File: config.mk
export PLATFORM = asap7
export DESIGN_NAME = event_logger
export DESIGN_NICKNAME = d
export VERILOG_FILES = /design/src/rtl/event_logger.sv
export SDC_FILE = /design/constraint.sdc
export NUM_CORES = 1
export LEC_CHECK = 0
export ABC_AREA = 1
export ABC_CLOCK_PERIOD_IN_PS = 390
export BUFFER_PORTS_ARGS = -buffer_cell BUFx2_ASAP7_75t_R
export CAP_MARGIN = 0
export CORE_MARGIN = 1.2
export CORE_UTILIZATION = 52
export CORNER = TC
export CTS_BUF_LIST = BUFx4_ASAP7_75t_R BUFx8_ASAP7_75t_R BUFx16f_ASAP7_75t_R
export DETAILED_ROUTE_END_ITERATION = 10
export GPL_ROUTABILITY_DRIVEN = 0
export PLACE_DENSITY = 0.71
export SYNTH_ARGS = -nofsm -noshare
export SYNTH_HDL_FRONTEND = slang
export SYNTH_SLANG_ARGS = --single-unit
File: constraint.sdc
# times in ps, capacitances in fF
create_clock -name clk -period 390 [get_ports clk]
set_input_delay 78 -clock clk [delete_from_list [all_inputs] [get_ports clk]]
set_output_delay 78 -clock clk [all_outputs]
set_load 0.5 [all_outputs]
File: src/rtl/event_logger.sv
// Timestamped event log: captures a stable copy of the time-of-day bus and
// stores {stamp, code} per event in a circular buffer that overwrites the oldest entry.
module event_logger #(
  parameter int DEPTH  = 16,
  parameter int CODE_W = 3
) (
  input  logic                        clk,
  input  logic                        reset,
  input  logic [16:0]                 horario,
  input  logic                        evt_valid,
  input  logic [CODE_W-1:0]           evt_code,
  input  logic                        rd_en,
  output logic [17+CODE_W-1:0]        rd_data,
  output logic                        rd_valid,
  output logic [$clog2(DEPTH):0]      count,
  output logic                        empty,
  output logic                        full,
  output logic                        overflow
);

  localparam int AW = $clog2(DEPTH);
  localparam int EW = 17 + CODE_W;
  localparam logic [AW:0] FULL_CNT = (AW + 1)'(DEPTH);

  logic [16:0]   sample_q, stamp_q;
  logic [AW-1:0] wr_ptr_q, wr_ptr_d;
  logic [AW-1:0] rd_ptr_q, rd_ptr_d;
  logic [AW:0]   count_q, count_d;
  logic          overflow_q, overflow_d;
  logic          rd_valid_q, rd_valid_d;
  logic [EW-1:0] rd_data_q, rd_data_d;
  logic [EW-1:0] mem [DEPTH];

  logic wr, pop, is_full;

  always_comb begin
    wr      = evt_valid;
    pop     = rd_en && (count_q != '0);
    is_full = (count_q == FULL_CNT);

    wr_ptr_d   = wr_ptr_q;
    rd_ptr_d   = rd_ptr_q;
    count_d    = count_q;
    overflow_d = overflow_q;
    rd_valid_d = pop;
    rd_data_d  = rd_data_q;

    if (pop) begin
      rd_data_d = mem[rd_ptr_q];
      rd_ptr_d  = rd_ptr_q + 1'b1;
    end

    if (wr) begin
      wr_ptr_d = wr_ptr_q + 1'b1;
      // Full with no pop: the oldest entry is dropped by advancing the read side too.
      if (is_full && !pop) begin
        rd_ptr_d   = rd_ptr_q + 1'b1;
        overflow_d = 1'b1;
      end
    end

    unique case ({wr, pop})
      2'b10:   if (!is_full) count_d = count_q + 1'b1;
      2'b01:   count_d = count_q - 1'b1;
      default: count_d = count_q;
    endcase
  end

  // NOTE: sequential state uses non-blocking assignments so every register
  // samples the pre-edge values of the others.
  always_ff @(posedge clk) begin
    if (reset) begin
      sample_q   <= '0;
      stamp_q    <= '0;
      wr_ptr_q   <= '0;
      rd_ptr_q   <= '0;
      count_q    <= '0;
      overflow_q <= 1'b0;
      rd_valid_q <= 1'b0;
      rd_data_q  <= '0;
    end else begin
      // horario is asynchronous; only a value seen identically on two edges is trusted.
      sample_q <= horario;
      if (sample_q == horario) stamp_q <= sample_q;
      wr_ptr_q   <= wr_ptr_d;
      rd_ptr_q   <= rd_ptr_d;
      count_q    <= count_d;
      overflow_q <= overflow_d;
      rd_valid_q <= rd_valid_d;
      rd_data_q  <= rd_data_d;
    end
  end

  // NOTE: the storage array is deliberately not reset; the pointers and count
  // define which entries are meaningful, so the array can map onto plain RAM.
  always_ff @(posedge clk) begin
    if (!reset && wr) mem[wr_ptr_q] <= {stamp_q, evt_code};
  end

  assign rd_data  = rd_data_q;
  assign rd_valid = rd_valid_q;
  assign count    = count_q;
  assign empty    = (count_q == '0);
  assign full     = (count_q == FULL_CNT);
  assign overflow = overflow_q;

endmodule

# Yosys cells after proc, flatten, opt, wreduce, memory -nomap -nowiden
# Memories as Yosys holds them, arrays and structs flattened. A register that Yosys moved wholly into a read port is not among the register bits.
# Cells that the tools add are included.
# W data, S select, Z words.
[classes] addsub=4 n_eq_ne=5 muxes=7 reduce_logical=10
[ops] op="$eq A17 B17 Y1" count=1
[ops] op="$mux W4" count=3
[ops] op="$pmux W5 S2" count=1
[ops] op="$add A4 B1 Y4 const B" count=2
[ops] op="$add A5 B1 Y5 const B" count=1
[ops] op="$eq A5 B5 Y1 const B" count=1
[ops] op="$logic_not A5 Y1" count=1
[ops] op="$mux W5" count=1
[ops] op="$reduce_bool A5 Y1" count=1
[ops] op="$sub A5 B1 Y5 const B" count=1
[ops] op="$reduce_and A2 Y1" count=2
[ops] op="$logic_and A1 B1 Y1" count=3
[ops] op="$eq A2 B1 Y1 const B" count=1
[ops] op="$eq A2 B2 Y1 const B" count=1
[ops] op="$logic_not A1 Y1" count=2
[ops] op="$mux W1" count=2
[ops] op="$ne A2 B2 Y1 const B" count=1
[ops] op="$reduce_bool A2 Y1" count=1
[totals] register_bits=49 ramBits=320 inputBits=24 output_inout_bits=29 elab_cells=34 memories=1
[memory_table] memory="mem" depth=16 word_bits=20 read_ports=1 rd_ports_with_merged_regs=1 write_ports=1 line="32" rtl="logic [EW-1:0] mem [DEPTH];"

# Longest topological paths before layout
# Gate-level depths: netlist (run 1).
[depth] word_depth=6 mapped_depth=11 mapped_depth_nobuf=11

# Worst setup path after synthesis (run 1)
# No wires, ideal clock.
[synth_timing] path_kind="reg-to-reg" startpoint="reg count_q[2] (netlist: count[2])" endpoint="reg count_q[4] (netlist: count[4])" setup_ps=20.9 t_arrival_ps=296.4 required_ps=369.1 path_slack_ps=72.7 stages_incl_launch_ff=12 path_buffers=0 period_less_slack_ps=317.3 cell_sequence="DFFHQNx1 -> NAND2x2 -> NOR2x2 -> AOI21x1 -> NAND2x2 -> INVx2 -> FAx1 -> INVx1 -> NAND3x1 -> OAI21x1 -> XOR2x1 -> AOI21x1"
[synth_between] elab_chain_len=5 elab_cells_between_ends=12 cone_classes="add/sub (2); eq/ne (4); mux (2); reduce/logical (4)"
[synth_lines] item="from (decl)" line="28" rtl="logic [AW:0] count_q, count_d;"
[synth_lines] item="from (signal assigned)" line="87" rtl="count_q <= count_d;"
[synth_lines] item="parallel branches: the longest is 5 deep, another holds $add A5 B1 Y5"
# Several ways; the timed one is not identified. The select of a mux whose other input is x is not followed.
# A chain may end at the register's enable or synchronous reset.

# Worst setup path in the final report (run 1)
[layout_timing] startpoint="reg count_q[2] (netlist: count[2])" endpoint="out full"
[layout_between] elab_chain_len=1
[layout_lines] item="$eq A5 B5 Y1" line="104" rtl="assign full = (count_q == FULL_CNT);"
[layout_lines] item="to (decl)" line="17" rtl="output logic full,"
# No other way between the ends.

==> results of run 1 <==
## kinds of logic (layout without fill, tap and decap cells)
| kind of cell | after synthesis | count (layout) | share of synthesized area, % |
|---|---|---|---|
| XOR/XNOR | 21 | 21 | 1.34 |
| buffers and inverters | 237 | 206 | 6.20 |
| flip-flops | 389 | 389 | 44.9 |
| AND/OR/NAND/NOR | 539 | 539 | 18.8 |
| adder cells (fa/ha/maj) | 1 | 1 | 0.0807 |
| AO/OA/AOI/OAI | 767 | 767 | 28.7 |
## worst register-to-register path: cells and delay by family, from the launching register on
kind | cells | stage delay, ps
and+or+nand+nor | 2 | 27
DFF | 1 | 63
buffers and inverters | 1 | 92
AOI/OAI and AO/OA | 4 | 131
## power breakdown
part | total [W] | internal, W | switching [W]
clock network | 0.000856 | 0.000457 | 0.000399
registers | 0.00144 | 0.00137 | 0.0000786
logic | 0.000854 | 0.000435 | 0.000419
total | 0.00315 | 0.00226 | 0.000896
## state kept, by name (all words and copies together) (netlist names), 4 cells and up
signal	flops
rd_ptr_q	4
wr_ptr_q	4
stamp_q	17
count	5
mem	320
sample_q	17
rd_data	20
## path summary, 6_finish.rpt
| path | end | slack (ps) | depth (start not counted) |
|---|---|---|---|
| worst max-delay path | full | 40 | 4 |
| worst min-delay path | sample_q[11]$_SDFF_PP0_ | 6 | 2 |
| worst max register to register | rd_data[15]$_SDFFE_PP0P_ | 59 | 7 |
| worst min register to register | count[1]$_SDFFE_PP0P_ | 63 | 1 |
## cell usage in the layout, fill, tap and decap left out
master	netlist	layout
FAx1	1	1
AND3x1	31	31
XOR2x2	13	13
AOI221x1	4	4
DFFHQNx2	0	2
INVx2	4	7
OA21x2	96	96
OR3x1	23	23
BUFx3	28	24
AO221x1	7	7
NOR2x2	1	1
INVx1	67	65
OA211x2	1	1
AND3x2	2	2
AO21x1	565	565
BUFx8	0	8
OA22x2	17	17
BUFx16f	0	21
OAI21x1	21	21
XNOR2x2	6	6
DFFHQNx1	389	386
NAND3x1	2	2
DFFHQNx3	0	1
AND2x2	90	90
AOI21x1	55	55
INVx4	0	1
XOR2x1	2	2
NAND2x1	97	97
NAND2x2	2	2
BUFx2	137	52
AND4x1	1	1
BUFx4	0	4
INVx3	1	2
BUFx6f	0	22
AND5x1	1	1
AO22x1	1	1
NOR2x1	289	289
## final cells by class
| type | instances | share of cell area, % |
|---|---|---|
| Multi-Input combinational cell | 1328 | 47.0 |
| Sequential cell | 389 | 43.1 |
| Timing Repair Buffer | 98 | 3.46 |
| Clock buffer | 33 | 3.25 |
| Tap cell | 162 | 1.80 |
| Inverter | 72 | 1.25 |
| Clock inverter | 3 | 0.0720 |
## stage by stage
stage               cells  hold slack (ps)
finish               2085             5.52
global route         2085             1.68
detailed placement   2049             63.1
floorplan            1954             58.2
CTS                  2085             2.72
global placement     2049             62.2
## metal layers
metal,part of all wire (%),vias to the layer above,routed length [µm],GRT usage [%]
M5,1.3,0,64,1.17
M6,0,0,0,0
M2,41,8991,2080,25.7
M7,0,-,0,0
M3,48,862,2450,20.8
M4,9.9,63,504,1.97
M1,-,6414,-,-
==> out/results.tsv, run 1 <==
metric	value	unit
grt_pass1_vias	14865	
p_per_area	12000	mW/mm²
drc	0	
critPathSlowestCell	DFFHQNx1	
hold_path_class	input port to flop	
die-area	598	µm²
cts_setup_buffers	0	
max_slew_margin	26.6	%
root_buffer	BUFx8	
die_y	24.5	µm
syn2layout_area_growth	4.05	%
path_clk_slew	18	ps
timing.final.ws_setup	40.1	ps
nNetsFinal	1936	
clockBufferDepth	3	
cts_sinks	389	
ys.flop_type	DFFHQNx1	
syn_nets	1979	
setup_viol	0	
core_area	481	µm²
utilization	54.7	%
clk_latency	94	ps
placed_cell_area	254	µm²
layout-drive-gt1-share	19.3	%
io_buffer_count	52	
multiInputGateArea	124	µm²
cts_buffers	22	
cts_tree	built	
syn_inst	1954	
routedWlPerCell	2.44	µm
timing.critical_path.fanout_max	6	
tns	0	ps
grt_pass1_wl	7910	µm
dp_hpwl	2990	µm
ios	53	
grt_util_all_layers	10.2	%
synth_area	253	µm²
grt_overflow_total	0	
period_needed	350	ps
synth_cell_type_count	30	
yosysWarnings	1	
hp-start	horario[11]	
endpoint_kind	output port	
regArea	113	µm²
path_cells	NAND2x2 > NOR2x2 > AND2x2 > BUFx2	
routed-via-count	16330	
required	312	ps
synthTopCellsByArea	DFFHQNx1 (45%), AO21x1 (20%), NOR2x1 (10%)	
ys_seq_area_share	44.9	%
drt_iter0_markers	377	
antenna_left	0	
crit_buf_inv	1	
critPathLaunch	count[2]$_SDFFE_PP0P_	
routed_via_density	7.83	
max-cap-violations	0	
drt_pass1_iterations	4	
fillCellCount	2442	
slew_violations	0	
syn_avg_cell_area	0.129	µm²
synth_most_common_cell	AO21x1	
initial_core_util	52.6	%
finalWirelength	5090	µm
tightestPinTransition	235	ps
die_w	24.5	µm
ir_worst_vdd	5.32	mV
yosys.area.top_type	DFFHQNx1	
power	0.00315	W
async_flop_share	0	%
grt_start_max_net_pins	92	
path_class	flop to output port	
max_stage_delay	76	ps
finClkSkew	10.2	ps
rsz0062_at_grt	no	
p_leak	248	nW
synthTopCellsByCount	AO21x1 (565), DFFHQNx1 (389), NOR2x1 (289), BUFx2 (137), NAND2x1 (97)	
r2r-start	rd_ptr_q[1]$_SDFF_PP0_	
diodes	0	
place_ws	63.7	ps
fin_crit_sh	89.7	%
fmaxAchievable	2860	MHz
finalInstanceArea	263	µm²
status	finished, final reports clean	
cts_max_level	1	
ctsHoldBuffers	0	
cp-start-kind	flop	
hold_viol	0	
ys_seq_elements	389	
synth_top_area_share	44.9	%
cts_resized	0	
path_delay_family	simple AND/OR/NAND/NOR gates	
arrival	272	ps
rows	81	
Note: power is estimated with default switching activity, not from simulation.
==> run 2: changes to the inputs <==
CORE_UTILIZATION = 45   (was 52)
PLACE_DENSITY = unset   (was 0.71)
==> run 2 against run 1 <==
Via count is 0.44% higher. Critical path depth grew 3. Fmax down 6.3%. Routed wire length rose by 5.6%. Non-clock buffer count up 3. Die area rose by 14%. Largest power group unchanged.
==> out/results.tsv, run 2 (synthesized netlist as in run 1, its figures left out) <==
metric	value	unit
cts_tree	built	
endpoint_kind	flop	
drt_iter0_markers	326	
period_needed	373	ps
largest-register	mem	
initial_core_util	45.5	%
cts_sinks	389	
path_cells	BUFx24 > AO21x1 > AO21x1 > AND2x2 > AOI221x1 > AOI21x1 > AOI21x1	
root_buffer	BUFx8	
largest_register_ffs	320	
required	468	ps
die_w	26.1	µm
die-area	682	µm²
m3WireLength	2520	µm
critPathSlowestCell	DFFHQNx3	
diodes	0	
finalWirelength	5380	µm
routed-via-count	16402	
wl_m2	2380	µm
grt_overflow_total	0	
path_class	flop to flop	
rsz0062_at_grt	no	
cts_buffers	22	
grt_pass1_wl	8120	µm
timing.critical_path.fanout_max	163	
max_stage_delay	80	ps
cts_resized	0	
max_slew_margin	20.6	%
io_buffer_count	52	
hold_path_class	input port to flop	
rr_worst_depth	7	
grt_start_max_net_pins	164	
die_y	26.1	µm
crit_buf_inv	1	
final_cell_count_no_fill	2103	
tightestPinTransition	254	ps
dp_hpwl	3120	µm
drc	0	
path_clk_slew	17	ps
grt_util_all_layers	9.33	%
tns	0	ps
ir_worst_vdd	5.22	mV
p_per_area	12000	mW/mm²
placed_cell_area	255	µm²
cts_max_level	1	
syn2layout_area_growth	4.48	%
dr_wl_m4	400	µm
fin_crit_sh	95.8	%
antenna_left	0	
layout_commonest_cell	AO21x1	
place_inst	2061	
max-cap-violations	0	
final_cell_mix	AO21x1 (565), DFFHQNx1 (386), NOR2x1 (289)	
fmaxAchievable	2680	MHz
clk_latency	94	ps
ios	53	
path_delay_family	compound AO/OA/AOI/OAI gates	
routedWlPerCell	2.56	µm
rows	87	
layout-drive-gt1-share	19.6	%
grt_pass1_vias	14586	
hold_viol	0	
hold_path_depth	2	
nNetsFinal	1939	
cp.depth	7	
cp-start-kind	flop	
slew_violations	0	
p_leak	249	nW
core_area	556	µm²
arrival	451	ps
finalInstanceArea	264	µm²
power	0.00318	W
clockBufferDepth	3	
setup_viol	0	
finClkSkew	9.25	ps
drt_pass1_iterations	4	
status	finished, final reports clean	
routed_via_density	7.80	
## run 2: per-layer routing
layer | global-route usage, % | vias to the layer above | share of wire, %
M7 | 0 | - | 0
M3 | 18.6 | 734 | 47
M6 | 0 | 0 | 0
M5 | 1.18 | 2 | 1.4
M4 | 1.38 | 63 | 7.4
M1 | - | 6423 | -
M2 | 24.2 | 9180 | 44
## run 2: worst paths after layout
kind                                        startpoint  slack [ps]                       end
worst min-delay path                       horario[11]           5   sample_q[11]$_SDFF_PP0_
worst max-delay path            rd_ptr_q[0]$_SDFF_PP0_          17  rd_data[18]$_SDFFE_PP0P_
worst max register to register  rd_ptr_q[0]$_SDFF_PP0_          17  rd_data[18]$_SDFFE_PP0P_
worst min register to register   count[1]$_SDFFE_PP0P_          62     count[1]$_SDFFE_PP0P_
## run 2: stage by stage
step           setup WS (ps)  utilization (%)  hold WS (ps)
3_3_place_gp            68.0             45.9          62.9
4_1_cts                 33.4             47.5         0.948
6_report                16.6             47.6          5.40
3_5_place_dp            64.8             45.9          63.2
2_1_floorplan           72.7                -          58.2
5_1_grt                 29.0             47.6         0.111
## run 2: layout make-up
cell class,instances,area (µm²)
sequential,389,113
inverter,72,3.30
timing repair buffer,101,9.49
fill,2754,291
tap,174,5.07
clock buffer,32,8.59
multi-input combinational,1328,124
clock inverter,7,0.496
## run 2: where the power goes
part           leakage, nW  total, W  switching, W  internal, W
clock                 13.8  0.000880      0.000414     0.000466
sequential            85.1   0.00144     0.0000782      0.00136
combinational          150  0.000857      0.000424     0.000433
## run 2: timing repair
action	CTS	global route
setup buffers	0	0
hold buffers	0	3
hold endpoints to repair	0	3
